==> src/rtl/cache_arbiter_if.sv <==
// Purpose: cache-side and memory-side line-port signals shared by the cache arbiter.
// Latency: none, wires only.
// Backpressure: requests are held by the caches until their resp; memory side completes on pmem_resp.
// Ports: slave = arbiter view (takes cache requests, drives pmem); master = caches + adaptor view.
interface cache_arbiter_if #(
   parameter int LINE_W = 256,
   parameter int ADDR_W = 32
) ();
   // I-cache side
   logic              i_read;
   logic [ADDR_W-1:0] i_addr;
   logic [LINE_W-1:0] i_rdata;
   logic              i_resp;
   // D-cache side
   logic              d_read;
   logic              d_write;
   logic [ADDR_W-1:0] d_addr;
   logic [LINE_W-1:0] d_wdata;
   logic [LINE_W-1:0] d_rdata;
   logic              d_resp;
   // physical memory (cacheline adaptor) side
   logic              pmem_read;
   logic              pmem_write;
   logic [ADDR_W-1:0] pmem_addr;
   logic [LINE_W-1:0] pmem_wdata;
   logic [LINE_W-1:0] pmem_rdata;
   logic              pmem_resp;

   modport slave (
      input  i_read, i_addr, d_read, d_write, d_addr, d_wdata, pmem_rdata, pmem_resp,
      output i_rdata, i_resp, d_rdata, d_resp, pmem_read, pmem_write, pmem_addr, pmem_wdata
   );

   modport master (
      output i_read, i_addr, d_read, d_write, d_addr, d_wdata, pmem_rdata, pmem_resp,
      input  i_rdata, i_resp, d_rdata, d_resp, pmem_read, pmem_write, pmem_addr, pmem_wdata
   );
endinterface

==> src/rtl/cache_arbiter.sv <==
// Purpose: round-robin arbiter sharing one pmem line port between the I-cache and the D-cache.
// Latency: strobe 1 cycle after the request is seen; resp is combinational with pmem_resp; one GAP cycle follows.
// Backpressure: a granted transaction is held stable until pmem_resp (no timeout); the loser waits in IDLE.
// Ports: clk, rst (async active-high), bus (cache_arbiter_if.slave), busy, i_grant_cnt, d_grant_cnt.
module cache_arbiter #(
   parameter int LINE_W = 256,
   parameter int ADDR_W = 32
) (
   input  logic           clk,
   input  logic           rst,
   cache_arbiter_if.slave bus,
   output logic           busy,
   output logic [31:0]    i_grant_cnt,
   output logic [31:0]    d_grant_cnt
);
   typedef enum logic [1:0] {
      IDLE   = 2'd0,
      I_BUSY = 2'd1,
      D_BUSY = 2'd2,
      GAP    = 2'd3
   } state_t;

   state_t            state;
   state_t            state_nxt;
   logic              last_grant;   // 0: I was served last, 1: D was served last
   logic              op_write;
   logic [ADDR_W-1:0] addr_q;
   logic [LINE_W-1:0] wdata_q;
   logic              i_pend;
   logic              d_pend;
   logic              grant_i;
   logic              grant_d;

   assign i_pend = bus.i_read;
   // read+write together is treated as a write-back
   assign d_pend = bus.d_read | bus.d_write;

   // Read data is passed straight through; each cache qualifies it with its own resp.
   assign bus.i_rdata    = bus.pmem_rdata;
   assign bus.d_rdata    = bus.pmem_rdata;
   assign bus.pmem_addr  = addr_q;
   assign bus.pmem_wdata = wdata_q;
   assign busy           = (state != IDLE);

   always_comb begin
      state_nxt       = state;
      grant_i         = 1'b0;
      grant_d         = 1'b0;
      bus.pmem_read   = 1'b0;
      bus.pmem_write  = 1'b0;
      bus.i_resp      = 1'b0;
      bus.d_resp      = 1'b0;
      case (state)
         IDLE: begin
            // on a tie, serve whoever was not served last
            if (i_pend && d_pend) begin
               grant_i = last_grant;
               grant_d = ~last_grant;
            end else begin
               grant_i = i_pend;
               grant_d = d_pend;
            end
            if (grant_i) begin
               state_nxt = I_BUSY;
            end else if (grant_d) begin
               state_nxt = D_BUSY;
            end
         end
         I_BUSY: begin
            bus.pmem_read = 1'b1;
            if (bus.pmem_resp) begin
               bus.i_resp = 1'b1;
               state_nxt  = GAP;
            end
         end
         D_BUSY: begin
            bus.pmem_read  = ~op_write;
            bus.pmem_write = op_write;
            if (bus.pmem_resp) begin
               bus.d_resp = 1'b1;
               state_nxt  = GAP;
            end
         end
         GAP: begin
            // dead cycle lets the served cache drop its request before re-arbitration
            state_nxt = IDLE;
         end
         default: begin
            state_nxt = IDLE;
         end
      endcase
   end

   always_ff @(posedge clk or posedge rst) begin
      if (rst) begin
         state       <= IDLE;
         last_grant  <= 1'b0;
         op_write    <= 1'b0;
         addr_q      <= '0;
         wdata_q     <= '0;
         i_grant_cnt <= 32'd0;
         d_grant_cnt <= 32'd0;
      end else begin
         state <= state_nxt;
         if (grant_i) begin
            addr_q      <= bus.i_addr;
            op_write    <= 1'b0;
            last_grant  <= 1'b0;
            i_grant_cnt <= i_grant_cnt + 32'd1;
         end
         if (grant_d) begin
            addr_q      <= bus.d_addr;
            op_write    <= bus.d_write;
            last_grant  <= 1'b1;
            d_grant_cnt <= d_grant_cnt + 32'd1;
            if (bus.d_write) begin
               wdata_q <= bus.d_wdata;
            end
         end
      end
   end
endmodule

==> src/flat_wrapper.sv <==
// flat-port wrapper written by rule: the top's interface ports become plain ports
module cache_arbiter_flat 
#(
   parameter int LINE_W = 256,
   parameter int ADDR_W = 32
)
  (clk, rst, busy, i_grant_cnt, d_grant_cnt, bus_i_read, bus_i_addr, bus_d_read, bus_d_write, bus_d_addr, bus_d_wdata, bus_pmem_rdata, bus_pmem_resp, bus_i_rdata, bus_i_resp, bus_d_rdata, bus_d_resp, bus_pmem_read, bus_pmem_write, bus_pmem_addr, bus_pmem_wdata);
  cache_arbiter_if #(.LINE_W(LINE_W), .ADDR_W(ADDR_W)) bus_i ();
  input  logic clk;
  input  logic rst;
  output logic busy;
  output logic [31:0] i_grant_cnt;
  output logic [31:0] d_grant_cnt;
  input wire logic [$bits(bus_i.i_read)-1:0] bus_i_read;
  input wire logic [$bits(bus_i.i_addr)-1:0] bus_i_addr;
  input wire logic [$bits(bus_i.d_read)-1:0] bus_d_read;
  input wire logic [$bits(bus_i.d_write)-1:0] bus_d_write;
  input wire logic [$bits(bus_i.d_addr)-1:0] bus_d_addr;
  input wire logic [$bits(bus_i.d_wdata)-1:0] bus_d_wdata;
  input wire logic [$bits(bus_i.pmem_rdata)-1:0] bus_pmem_rdata;
  input wire logic [$bits(bus_i.pmem_resp)-1:0] bus_pmem_resp;
  output wire logic [$bits(bus_i.i_rdata)-1:0] bus_i_rdata;
  output wire logic [$bits(bus_i.i_resp)-1:0] bus_i_resp;
  output wire logic [$bits(bus_i.d_rdata)-1:0] bus_d_rdata;
  output wire logic [$bits(bus_i.d_resp)-1:0] bus_d_resp;
  output wire logic [$bits(bus_i.pmem_read)-1:0] bus_pmem_read;
  output wire logic [$bits(bus_i.pmem_write)-1:0] bus_pmem_write;
  output wire logic [$bits(bus_i.pmem_addr)-1:0] bus_pmem_addr;
  output wire logic [$bits(bus_i.pmem_wdata)-1:0] bus_pmem_wdata;
  assign bus_i.i_read = bus_i_read;
  assign bus_i.i_addr = bus_i_addr;
  assign bus_i.d_read = bus_d_read;
  assign bus_i.d_write = bus_d_write;
  assign bus_i.d_addr = bus_d_addr;
  assign bus_i.d_wdata = bus_d_wdata;
  assign bus_i.pmem_rdata = bus_pmem_rdata;
  assign bus_i.pmem_resp = bus_pmem_resp;
  assign bus_i_rdata = bus_i.i_rdata;
  assign bus_i_resp = bus_i.i_resp;
  assign bus_d_rdata = bus_i.d_rdata;
  assign bus_d_resp = bus_i.d_resp;
  assign bus_pmem_read = bus_i.pmem_read;
  assign bus_pmem_write = bus_i.pmem_write;
  assign bus_pmem_addr = bus_i.pmem_addr;
  assign bus_pmem_wdata = bus_i.pmem_wdata;
  cache_arbiter #(.LINE_W(LINE_W), .ADDR_W(ADDR_W)) u_core (.clk(clk), .rst(rst), .bus(bus_i), .busy(busy), .i_grant_cnt(i_grant_cnt), .d_grant_cnt(d_grant_cnt));
endmodule
==> config.mk <==
export PLATFORM = asap7
export DESIGN_NAME = cache_arbiter_flat
export DESIGN_NICKNAME = d
export VERILOG_FILES = /design/src/rtl/cache_arbiter_if.sv /design/src/rtl/cache_arbiter.sv /design/src/flat_wrapper.sv
export SDC_FILE = /design/constraint.sdc
export NUM_CORES = 1
export LEC_CHECK = 0
export BUFFER_PORTS_ARGS = -buffer_cell BUFx2_ASAP7_75t_R
export CAP_MARGIN = 30
export CORE_AREA = 1 1 49.1 49.3
export CORNER = TC
export DETAILED_ROUTE_END_ITERATION = 12
export DIE_AREA = 0 0 50.1 50.3
export GPL_ROUTABILITY_DRIVEN = 0
export PLACE_DENSITY = 0.33
export SLEW_MARGIN = 20
export SYNTH_ARGS = -nofsm -noshare
export SYNTH_HDL_FRONTEND = slang
export SYNTH_SLANG_ARGS = --single-unit
==> constraint.sdc <==
# times in ps, capacitances in fF
create_clock -name clk -period 2310 [get_ports clk]
set_input_delay 462 -clock clk [delete_from_list [all_inputs] [get_ports clk]]
set_output_delay 462 -clock clk [all_outputs]
set_load 1 [all_outputs]
[Word-level counts from Yosys, hierarchy flattened]
Cells that the tools add are included.
Operators by class
  add/subtract/negate cells: 2
  eq/ne operators: 5
  muxes and demuxes: 20
  bitwise logic cells: 3
  reduce and logical (&&, ||, !) cells: 7
Operator list (count)
  $add 32x1->32 const B: 2
  $mux 32: 2
  $mux 1: 13
  $mux 2: 3
  $pmux 2 s3: 1
  $eq 2x2->1 const B: 2
  $reduce_and 2->1: 2
  $reduce_bool 2->1: 2
  $ne 3x1->1 const B: 1
  $eq 2x1->1 const B: 1
  $logic_not 2->1: 1
  $ne 2x1->1 const B: 1
  $not 1->1: 2
  $pmux 1 s2: 1
  $reduce_or 2->1: 1
  $logic_and 1x1->1: 1
  $or 1x1->1: 1
Storage, ports and cells
  flip-flop bits (word level): 356
  logic and storage cells: 44

[Logic depth before layout (Yosys ltp)]
Gate-level depths: netlist of the first run.
  depth in word-level cells: 7
  depth in mapped cells: 8
  mapped depth without buffers: 5

[Least setup slack after synthesis of the first run]
Ideal clock, no wire load.
  path kind: input port to output port
  start: input port bus_pmem_resp
  end: output port bus_d_resp
  arrival: 485.8 ps
  setup slack: 1362.2 ps
  stages on the path: 1
  buffers on the path: 0
  path through: AND3x1
On the way
  cells in the longest elaborated chain, start to end: 2
Ends and longest elaborated chain
  start, declared: line flat_wrapper.sv:21  | input wire logic [$bits(bus_i.pmem_resp)-1:0] bus_pmem_resp;
  $mux 1: line cache_arbiter.sv:79  | if (bus.pmem_resp) begin
  $mux 1: line cache_arbiter.sv:53  | case (state)
  end, declared: line flat_wrapper.sv:25  | output wire logic [$bits(bus_i.d_resp)-1:0] bus_d_resp;
No other way between the ends.

[Final worst setup path of the first run]
  start: input port bus_pmem_resp
  end: output port bus_i_resp
On the way
  cells in the longest elaborated chain, start to end: 2
Ends and longest elaborated chain
  $mux 1: line cache_arbiter.sv:71  | if (bus.pmem_resp) begin
  $mux 1: line cache_arbiter.sv:53
  end, declared: line flat_wrapper.sv:23  | output wire logic [$bits(bus_i.i_resp)-1:0] bus_i_resp;
No other way between the ends.

==> results of run 1 <==
[worst max-delay path, cell delays in order]
cell	delay (ps)
BUFx2	19
AND3x1	25
BUFx2	20
[final cells by class]
cell class	instances	share of cell area
clock buffers	37	0.03867
clock inverters	12	0.005536
repair buffers	709	0.1641
well taps	446	0.03951
tie cells	356	0.04730
inverters	360	0.04797
multi-input cells	795	0.2470
flip-flops and latches	356	0.4100
[worst max path at each step]
stage | depth (start not counted) | endpoint | start | slack (ps)
after detailed placement | 3 | bus_i_resp | bus_pmem_resp | 1321
after global placement | 3 | bus_i_resp | bus_pmem_resp | 1321
after CTS | 3 | bus_i_resp | bus_pmem_resp | 1321
final | 3 | bus_i_resp | bus_pmem_resp | 1321
after global routing | 3 | bus_i_resp | bus_pmem_resp | 1319
after floorplan | 1 | u_core.bus.pmem_addr[0]$_DFFE_PP0P_ | rst | 859
[registers in the layout (all words and copies together), names as in the netlist]
register,cells
u_core.d_grant_cnt,32
u_core.last_grant,1
u_core.state,2
u_core.op_write,1
u_core.i_grant_cnt,32
u_core.bus.pmem_addr,32
u_core.bus.pmem_wdata,256
[placed cells by master (no fill, tap or decap)]
cell type / instances
NOR2x1: 13
OR4x2: 1
AOI21x1: 1
BUFx2: 686
AO21x1: 261
BUFx8: 4
OA21x2: 290
AO221x1: 33
OAI21x1: 5
NAND2x1: 2
NAND2x2: 1
AO32x1: 1
OR3x1: 33
TIEHIx1: 356
CKINVDCx10: 1
INVx1: 359
INVx3: 5
OR5x1: 15
CKINVDCx5p33: 1
DFFASRHQNx1: 356
INVx4: 5
XNOR2x1: 2
BUFx16f: 5
OR4x1: 27
NAND3x1: 1
OR2x2: 7
BUFx10: 1
BUFx3: 16
AND3x1: 6
BUFx24: 27
BUFx6f: 7
XNOR2x2: 58
AND2x2: 38
CKINVDCx16: 1
[metal layers]
metal | vias up | share of wire
M1 | 6820 | -
M2 | 11110 | 0.33
M3 | 1387 | 0.37
M4 | 829 | 0.20
M5 | 367 | 0.084
M6 | 28 | 0.019
M7 | - | 0.00031
[power by group through the flow]
stage	sequential, W	clock, W	combinational [W]
CTS	0.000330	0.000214	0.000481
global placement	0.000335	0	0.000480
floorplan	0.000333	0	0.000325
detailed placement	0.000334	0	0.000479
global route	0.000334	0.000220	0.000506
finish	0.000330	0.000206	0.000469
[through the flow]
stage	cell area (um^2)	utilization	total power, W
floorplan	292.9	-	0.0006581
global placement	312.7	0.1354	0.0008144
detailed placement	312.7	0.1354	0.0008137
CTS	327.2	0.1417	0.001025
global route	329.2	0.1425	0.001060
finish	329.2	0.1425	0.001006
[cells in the mapped netlist]
master,n
OR2x2,7
NOR2x1,13
AO21x1,261
OR4x2,1
NAND2x2,1
XNOR2x1,2
INVx1,360
BUFx2,621
AO221x1,33
OR3x1,33
OR4x1,27
DFFASRHQNx1,356
AO32x1,1
OA21x2,290
AND2x2,38
NAND3x1,1
OAI21x1,5
TIEHIx1,1
XNOR2x2,58
NAND2x1,2
BUFx3,1
AOI21x1,1
OR5x1,15
AND3x1,6
[cell families (layout without fill, tap and decap cells)]
| family | Yosys count | count (layout) | synth area share |
|---|---|---|---|
| xor+xnor | 60 | 60 | 0.03479 |
| simple gates | 144 | 144 | 0.04899 |
| other cells | 1 | 356 | 0.0001577 |
| flops | 356 | 356 | 0.4865 |
| compound gates | 591 | 591 | 0.2093 |
| buf+inv | 982 | 1118 | 0.2203 |
==> reports/qor.txt, run 1 <==
GR Layer Usage M4 = 0.05672
DR WL M4 = 2498 um
Die Ht = 50.30 um
Slew Viols, Final = 0
Worst Hold Class = flip-flop to flip-flop
Synth cell types = 24
Post-synth top area cell = DFFASRHQNx1
DRC Markers = 0
First-pass GRT wire length = 16300 um
Yosys top cell area share = 0.4865
Final period util = 0.4282
Crit path time final = 989.1 ps
CP startpoint kind = input port
Total wire length = 12750 um
Fmax = 1011 MHz
Top cells by area, synth = DFFASRHQNx1 (49%), BUFx2 (16%), OA21x2 (11%)
Root buf cell = BUFx16f
FP Rows = 178
Combinational power share = 0.467
Critical Path End Type = output port
Effective utilization at floorplan = 0.1201
GRT M3 Usage = 0.09063
Syn Area/Cell = 0.1300 um^2
DP Cell Count = 3017
Clk network pwr share = 0.205
Vias in the first global route = 18.07k
Worst R2R Setup Slack = 1712 ps
Initial detailed-routing violation count = 355
Sw Ratio = 0.3311
Lkg Pwr = 223.9 nW
Post_cts resized = 0
Status = finished clean
Worst-Skew Late Latency = 92 ps
Number of max-cap violations = 0
Hold_buf cts = 0
Net switching power = 0.0003330 W
WHS Endpoint = u_core.bus.pmem_wdata[209]$_DFFE_PP0P_
Wl on M2 = 4247 um
Busiest layer in global routing = M2
VDD IR max = 0.8599 mV
Hpwl dp = 10010 um
# IOs = 1451
Die Footprint = 2520 um^2
Place WS = 1321 ps
Actual slew at the worst max-slew pin = 212.3 ps
Core ar. = 2310 um^2
Max H-tree Level = 1
WS Path Type = input port to output port
Register area share after synthesis = 0.4865
Final Worst Setup Slack = 1321 ps
FF-to-FF Start = u_core.state[0]$_DFFE_PP0P_
Area of the multi-input gates = 81.30 um^2
Critical R2R Capture = u_core.bus.pmem_wdata[146]$_DFFE_PP0P_
Gr usage total = 0.05759
Die width = 50.10 um
Mapped Area = 277.4 um^2
Via density = 6.688
Worst hold path startpoint = u_core.bus.pmem_wdata[209]$_DFFE_PP0P_
Area growth, synth to finish = 18.67%
CTS tree = done
Worst-path clk slew = 15 ps
Total number of vias = 20.54k
CTS sink count = 356
Drt pass-1 iters = 4
DRT antenna net count = 0
Setup TNS = 0 ps
Yosys reg bits = 356
Gr ovfl total = 0
Hold Slack = 72.30 ps
Post-CTS Repair Setup Buffers = 0
Internal power = 0.0006724 W
Pwr/cell area = 3055 nW/um^2
Seq. cell area = 135.0 um^2
Worst hold path stage count = 2
Largest net degree at the start of global routing = 102
M2 Track Usage GR = 0.1096
Antenna cell count = 0
Sequential power share = 0.328
Ratio of cells with drive above 1 in the final layout = 0.4396
PortBufs = 682
Mapped Cells = 2134
M3 WL post-DR = 4681 um
Setup Viol. Count Final = 0
Nets = 3187
Num CTS Buffers = 27
Max clock buf depth = 3
Slew headroom = 0.3366
Final hold vios = 0
Routed length per placed instance = 4.152 um
Synth warn = 1
Unrepaired setup endpoints after global routing = no
Req. time, crit path = 1848 ps
Post-route insts no fill = 3071
Reg2reg path depth = 8
Final Skew = 10.37 ps
Crit Path Max Fanout = 4
Critical path arrival = 527 ps
Filler cells = 9354
Note: power is estimated with default switching activity, not from simulation.
==> inputs of run 2 (changes only) <==
- clock period: 2310 -> 828 ps (I/O delays scaled with it)
==> reports/qor.txt, run 2 (synthesis results as in run 1) <==
DRT antenna net count = 0 (unchanged)
Sequential power share = 0.327 (about the same)
M2 Track Usage GR = 0.1179 (+0.008306)
Commonest non-fill, non-tap cell in the layout = BUFx2
Routed length per placed instance = 4.280 um (+3.1%)
Sw Ratio = 0.3352 (+0.004079)
Antenna cell count = 0 (unchanged)
Ratio of cells with drive above 1 in the final layout = 0.4400 (about the same)
# IOs = 1451 (unchanged)
Number of max-cap violations = 0 (unchanged)
M3 WL post-DR = 4605 um (-1.6%)
Die width = 50.10 um (unchanged)
Worst R2R Setup Slack = 366 ps (-1346 ps)
Effective utilization at floorplan = 0.1201 (unchanged)
Die Ht = 50.30 um (unchanged)
Max incr delay on CP = 76 ps (+50 ps)
Slew headroom = 0.3378 (+0.001180)
Total number of vias = 20.73k (+0.93%)
Setup TNS = 0 ps (unchanged)
Internal power = 0.001871 W (+180%)
Worst Hold Class = flip-flop to flip-flop
CTS sink count = 356 (unchanged)
DR WL M4 = 2436 um (-2.5%)
Nets = 3188 (+0.031%)
Crit path time final = 475.4 ps
Area growth, synth to finish = 18.22%
Req. time, crit path = 895 ps (-953 ps)
Pwr/cell area = 8582 nW/um^2 (+180%)
Net switching power = 0.0009433 W (+180%)
Worst-Skew Late Latency = 93 ps (about the same)
Final hold vios = 0 (unchanged)
Post-layout util = 0.1420 (-0.0005430)
WS Path Type = input port to flip-flop
Bufs and invs on worst path = 3 (+1)
Filler cells = 9251 (-1.1%)
Die Footprint = 2520 um^2 (unchanged)
Num CTS Buffers = 27 (unchanged)
Gr ovfl total = 0 (unchanged)
Slew Viols, Final = 0 (unchanged)
Critical Path, Cell by Cell = BUFx8 > INVx1 > AO221x1 > BUFx3 > OR5x1 > OR4x1 > XNOR2x2
Final period util = 0.5742
Status = finished clean
Hold_buf cts = 0 (unchanged)
CP delay by family, top = simple AND/OR/NAND/NOR gates
Most frequent cells in the layout = BUFx2 (684), INVx1 (359), DFFASRHQNx1 (356), TIEHIx1 (356), OA21x2 (290)
Max clock buf depth = 3 (unchanged)
Seq. cell area = 135.0 um^2 (unchanged)
Lkg Pwr = 222.4 nW (-0.66%)
Via density = 6.746 (+0.86%)
Setup Viol. Count Final = 0 (unchanged)
Actual slew at the worst max-slew pin = 211.9 ps (-0.3778 ps)
First-pass GRT wire length = 16750 um (+2.8%)
Critical path arrival = 542 ps (+15 ps)
Worst-path clk slew = 17 ps (about the same)
Max H-tree Level = 1 (unchanged)
CTS tree = done
Clk network pwr share = 0.206 (about the same)
Post-CTS Repair Setup Buffers = 0 (unchanged)
Largest net degree at the start of global routing = 102 (unchanged)
Core ar. = 2310 um^2 (unchanged)
Wl on M2 = 4615 um (+8.7%)
DRC Markers = 0 (unchanged)
Initial detailed-routing violation count = 492 (+39%)
Critical Path End Type = flip-flop
Busiest layer in global routing = M2
Max reg flops = 256 (unchanged)
Slowest CP cell = AO221x1
Drt pass-1 iters = 4 (unchanged)
GRT M3 Usage = 0.08921 (-0.001427)
CP startpoint kind = input port
Vias in the first global route = 18.18k (+0.61%)
Gr usage total = 0.05943 (+0.001835)
GR Layer Usage M4 = 0.05552 (-0.001208)
Post_cts resized = 0 (unchanged)
Area of the multi-input gates = 81.30 um^2 (unchanged)
Fmax = 2103 MHz
Crit Path Max Fanout = 49 (+45)
Final Skew = 11.67 ps (+1.306 ps)
Total wire length = 13150 um (+3.1%)
Hpwl dp = 10430 um (+4.2%)
VDD IR max = 2.284 mV (+170%)
FP Rows = 178 (unchanged)
Combinational power share = 0.467 (about the same)
Unrepaired setup endpoints after global routing = no
Root buf cell = BUFx16f
PortBufs = 682 (unchanged)
-- run 2: area by class of cell --
type / count / area share
timing repair buffer: 710 / 0.1622
tie: 356 / 0.04748
clock buffer: 34 / 0.03801
inverter: 360 / 0.04833
multi-input combinational: 795 / 0.2479
tap: 446 / 0.03966
clock inverter: 16 / 0.004846
sequential: 356 / 0.4115
-- run 2: final timing paths --
path | cells past startpoint | startpoint | endpoint
worst min-delay path | 1 | u_core.last_grant$_DFFE_PP0P_ | u_core.last_grant$_DFFE_PP0P_
max in group asynchronous | 3 | rst | u_core.bus.pmem_addr[8]$_DFFE_PP0P_
worst min register to register | 1 | u_core.last_grant$_DFFE_PP0P_ | u_core.last_grant$_DFFE_PP0P_
min in group asynchronous | 2 | rst | u_core.bus.pmem_wdata[56]$_DFFE_PP0P_
worst max register to register | 7 | u_core.state[0]$_DFFE_PP0P_ | u_core.bus.pmem_wdata[90]$_DFFE_PP0P_
worst max-delay path | 7 | bus_d_write | u_core.d_grant_cnt[24]$_DFFE_PP0P_
-- run 2: worst reg2reg max path: cells and delay by family, from the launching register on --
kind            cells  stage delay, ps
buf+inv             3             187
flops               1              94
simple gates        1              27
compound gates      3             134
-- run 2: stage by stage --
stage          hold WS [ps]  cell area (um^2)  total power (W)  setup WS (ps)  cells
6_report              70.45             327.9         0.002814          352.6   3073
5_1_grt               73.97             327.9         0.002965          333.2   3073
4_1_cts               60.32             327.5         0.002875          359.5   3072
3_5_place_dp          71.48             313.4         0.002282          270.0   3022
3_3_place_gp          72.71             313.4         0.002283          271.5   3022
2_1_floorplan         66.66             292.9         0.001830          175.6   2489
-- run 2: metal layers --
metal | up-vias | part of all wire
M5 | 371 | 0.096
M7 | - | 0.00015
M2 | 11270 | 0.35
M4 | 858 | 0.19
M3 | 1396 | 0.35
M1 | 6823 | -
M6 | 14 | 0.017
-- run 2: power groups by stage --
stage / combinational (W) / sequential [W] / clock, W
2_1_floorplan: 0.000906 / 0.000924 / 0
3_3_place_gp: 0.00135 / 0.000932 / 0
3_5_place_dp: 0.00135 / 0.000932 / 0
4_1_cts: 0.00136 / 0.000919 / 0.000600
5_1_grt: 0.00142 / 0.000930 / 0.000617
6_report: 0.00131 / 0.000919 / 0.000581
==> inputs of run 3 (changes only) <==
- clock period: 828 -> 406 ps (I/O delays scaled with it)
==> reports/qor.txt, run 3 (synthesis results as in run 1) <==
Status = finished clean
Core ar. = 2310 um^2 (unchanged)
FF-to-FF Start = u_core.d_grant_cnt[8]$_DFFE_PP0P_
First-pass GRT wire length = 16680 um (-0.46%)
Vias in the first global route = 19.32k (+6.3%)
PortBufs = 682 (unchanged)
Worst hold path stage count = 2 (+1)
VDD IR max = 4.464 mV (+95%)
Num CTS Buffers = 27 (unchanged)
CTS tree = done
Post_cts resized = 0 (unchanged)
Critical Path End Type = output port
Drt pass-1 iters = 4 (unchanged)
Die width = 50.10 um (unchanged)
Slowest CP cell = DFFASRHQNx1
Max incr delay on CP = 90 ps (+14 ps)
Via density = 6.497 (-3.7%)
Filler cells = 9344 (+1.0%)
Setup Viol. Count Final = 0 (unchanged)
Post-route cell area = 348.6 um^2 (+6.3%)
Worst R2R Setup Slack = 50 ps (-316 ps)
Slew headroom = 0.3035 (-0.03434)
Worst-path clk slew = 15 ps (about the same)
DRT antenna net count = 0 (unchanged)
Commonest non-fill, non-tap cell in the layout = BUFx2
Ratio of cells with drive above 1 in the final layout = 0.4919 (+0.05184)
Largest net degree at the start of global routing = 87 (-15%)
Max clock buf depth = 3 (unchanged)
Die Ht = 50.30 um (unchanged)
Gr usage total = 0.05832 (-0.001103)
Critical Path, Cell by Cell = INVx1 > AND3x1 > AO21x1 > BUFx2
Gr ovfl total = 0 (unchanged)
Root buf cell = BUFx16f
Post-CTS Repair Setup Buffers = 0 (unchanged)
Setup TNS = 0 ps (unchanged)
Post-route insts no fill = 3341 (+8.7%)
Nets = 3456 (+8.4%)
Effective utilization at floorplan = 0.1201 (unchanged)
Worst Hold Class = input port to flip-flop
Unrepaired setup endpoints after global routing = no
Worst-Skew Late Latency = 89 ps (-3 ps)
Crit Path Max Fanout = 8 (-84%)
Initial detailed-routing violation count = 389 (-21%)
Fmax = 2748 MHz
Max H-tree Level = 1 (unchanged)
Routed length per placed instance = 3.861 um (-9.8%)
Pwr/cell area = 16640 nW/um^2 (+94%)
FP Rows = 178 (unchanged)
Die Footprint = 2520 um^2 (unchanged)
Req. time, crit path = 325 ps (-570 ps)
Worst setup path start = u_core.state[1]$_DFFE_PP0P_
WS Path Type = flip-flop to output port
Max reg flops = 256 (unchanged)
Hold Slack = 12.72 ps (-57.73 ps)
CTS sink count = 356 (unchanged)
Final period util = 0.8964
Lkg Pwr = 243.2 nW (+9.3%)
Hpwl dp = 10230 um (-1.9%)
Place WS = 47.56 ps (-222.4 ps)
Area growth, synth to finish = 25.68%
DRC Markers = 0 (unchanged)
Total wire length = 12900 um (-1.9%)
Crit path time final = 363.9 ps
Critical path endpoint = bus_pmem_read
Final hold vios = 0 (unchanged)
Critical path arrival = 283 ps (-260 ps)
Antenna cell count = 0 (unchanged)
Most frequent cells in the layout = BUFx2 (923), INVx1 (359), DFFASRHQNx1 (356), TIEHIx1 (356), OA21x2 (290)
Placed cell areas = 316.4 um^2 (+0.95%)
Final Skew = 9.798 ps (-1.875 ps)
Total number of vias = 21.71k (+4.7%)
DP Cell Count = 3053 (+1.0%)
CP startpoint kind = flip-flop
Reg2reg path depth = 5 (-2)
# IOs = 1451 (unchanged)
Critical R2R Capture = u_core.d_grant_cnt[29]$_DFFE_PP0P_
Number of max-cap violations = 0 (unchanged)
Slew Viols, Final = 0 (unchanged)
Actual slew at the worst max-slew pin = 222.9 ps (+10.99 ps)
Final Worst Setup Slack = 42.07 ps (-310.5 ps)
-- run 3: worst min path at each step --
stage	endpoint	from
3_3_place_gp	u_core.bus.pmem_wdata[209]$_DFFE_PP0P_	u_core.bus.pmem_wdata[209]$_DFFE_PP0P_
3_5_place_dp	u_core.bus.pmem_wdata[209]$_DFFE_PP0P_	u_core.bus.pmem_wdata[209]$_DFFE_PP0P_
4_1_cts	u_core.bus.pmem_wdata[158]$_DFFE_PP0P_	bus_d_wdata[158]
2_1_floorplan	u_core.last_grant$_DFFE_PP0P_	u_core.last_grant$_DFFE_PP0P_
6_report	u_core.bus.pmem_wdata[158]$_DFFE_PP0P_	bus_d_wdata[158]
5_1_grt	u_core.bus.pmem_wdata[158]$_DFFE_PP0P_	bus_d_wdata[158]
-- run 3: timing repair --
action                     CTS  global route
hold buffers               238             0
hold endpoints to repair   235             0
setup endpoints to repair    0             0
-- run 3: power breakdown --
part           internal, W  switching, W  total (W)
Combinational      0.00143       0.00128    0.00271
Clock             0.000756      0.000463    0.00122
Sequential         0.00171      0.000158    0.00187
Total              0.00390       0.00190    0.00580
-- run 3: area by class of cell --
type                       instances  area [um^2]  share of cell area
clock buffer                      40        13.56             0.03889
clock inverter                    10        1.298            0.003722
inverter                         360        15.89             0.04558
multi-input combinational        795        81.30              0.2332
sequential                       356        135.0              0.3871
tap                              446        13.01             0.03730
tie                              356        15.57             0.04466
timing repair buffer             978        73.06              0.2096
-- run 3: routing by layer --
metal,wire length [um],part of all wire,track usage,up-vias
M7,0,0,0,-
M6,210,0.016,0.009515,10
M5,930,0.072,0.02222,407
M4,2256,0.17,0.05084,815
M3,4976,0.39,0.09654,1405
M2,4526,0.35,0.1170,11710
M1,-,-,-,7358
-- run 3: per-stage QoR --
| stage | power, W | util |
|---|---|---|
| final | 0.005802 | 0.1509 |
| after global routing | 0.006117 | 0.1509 |
| after CTS | 0.005943 | 0.1509 |
| after detailed placement | 0.004659 | 0.1370 |
| after global placement | 0.004661 | 0.1370 |
| after floorplan | 0.003727 | - |
-- run 3: critical path, delay by kind of cell (launching register included) --
| family | cells | cell delay [ps] |
|---|---|---|
| buffers and inverters | 2 | 54 |
| AO/OA/AOI/OAI | 1 | 19 |
| flip-flops | 1 | 90 |
| AND/OR/NAND/NOR | 1 | 30 |
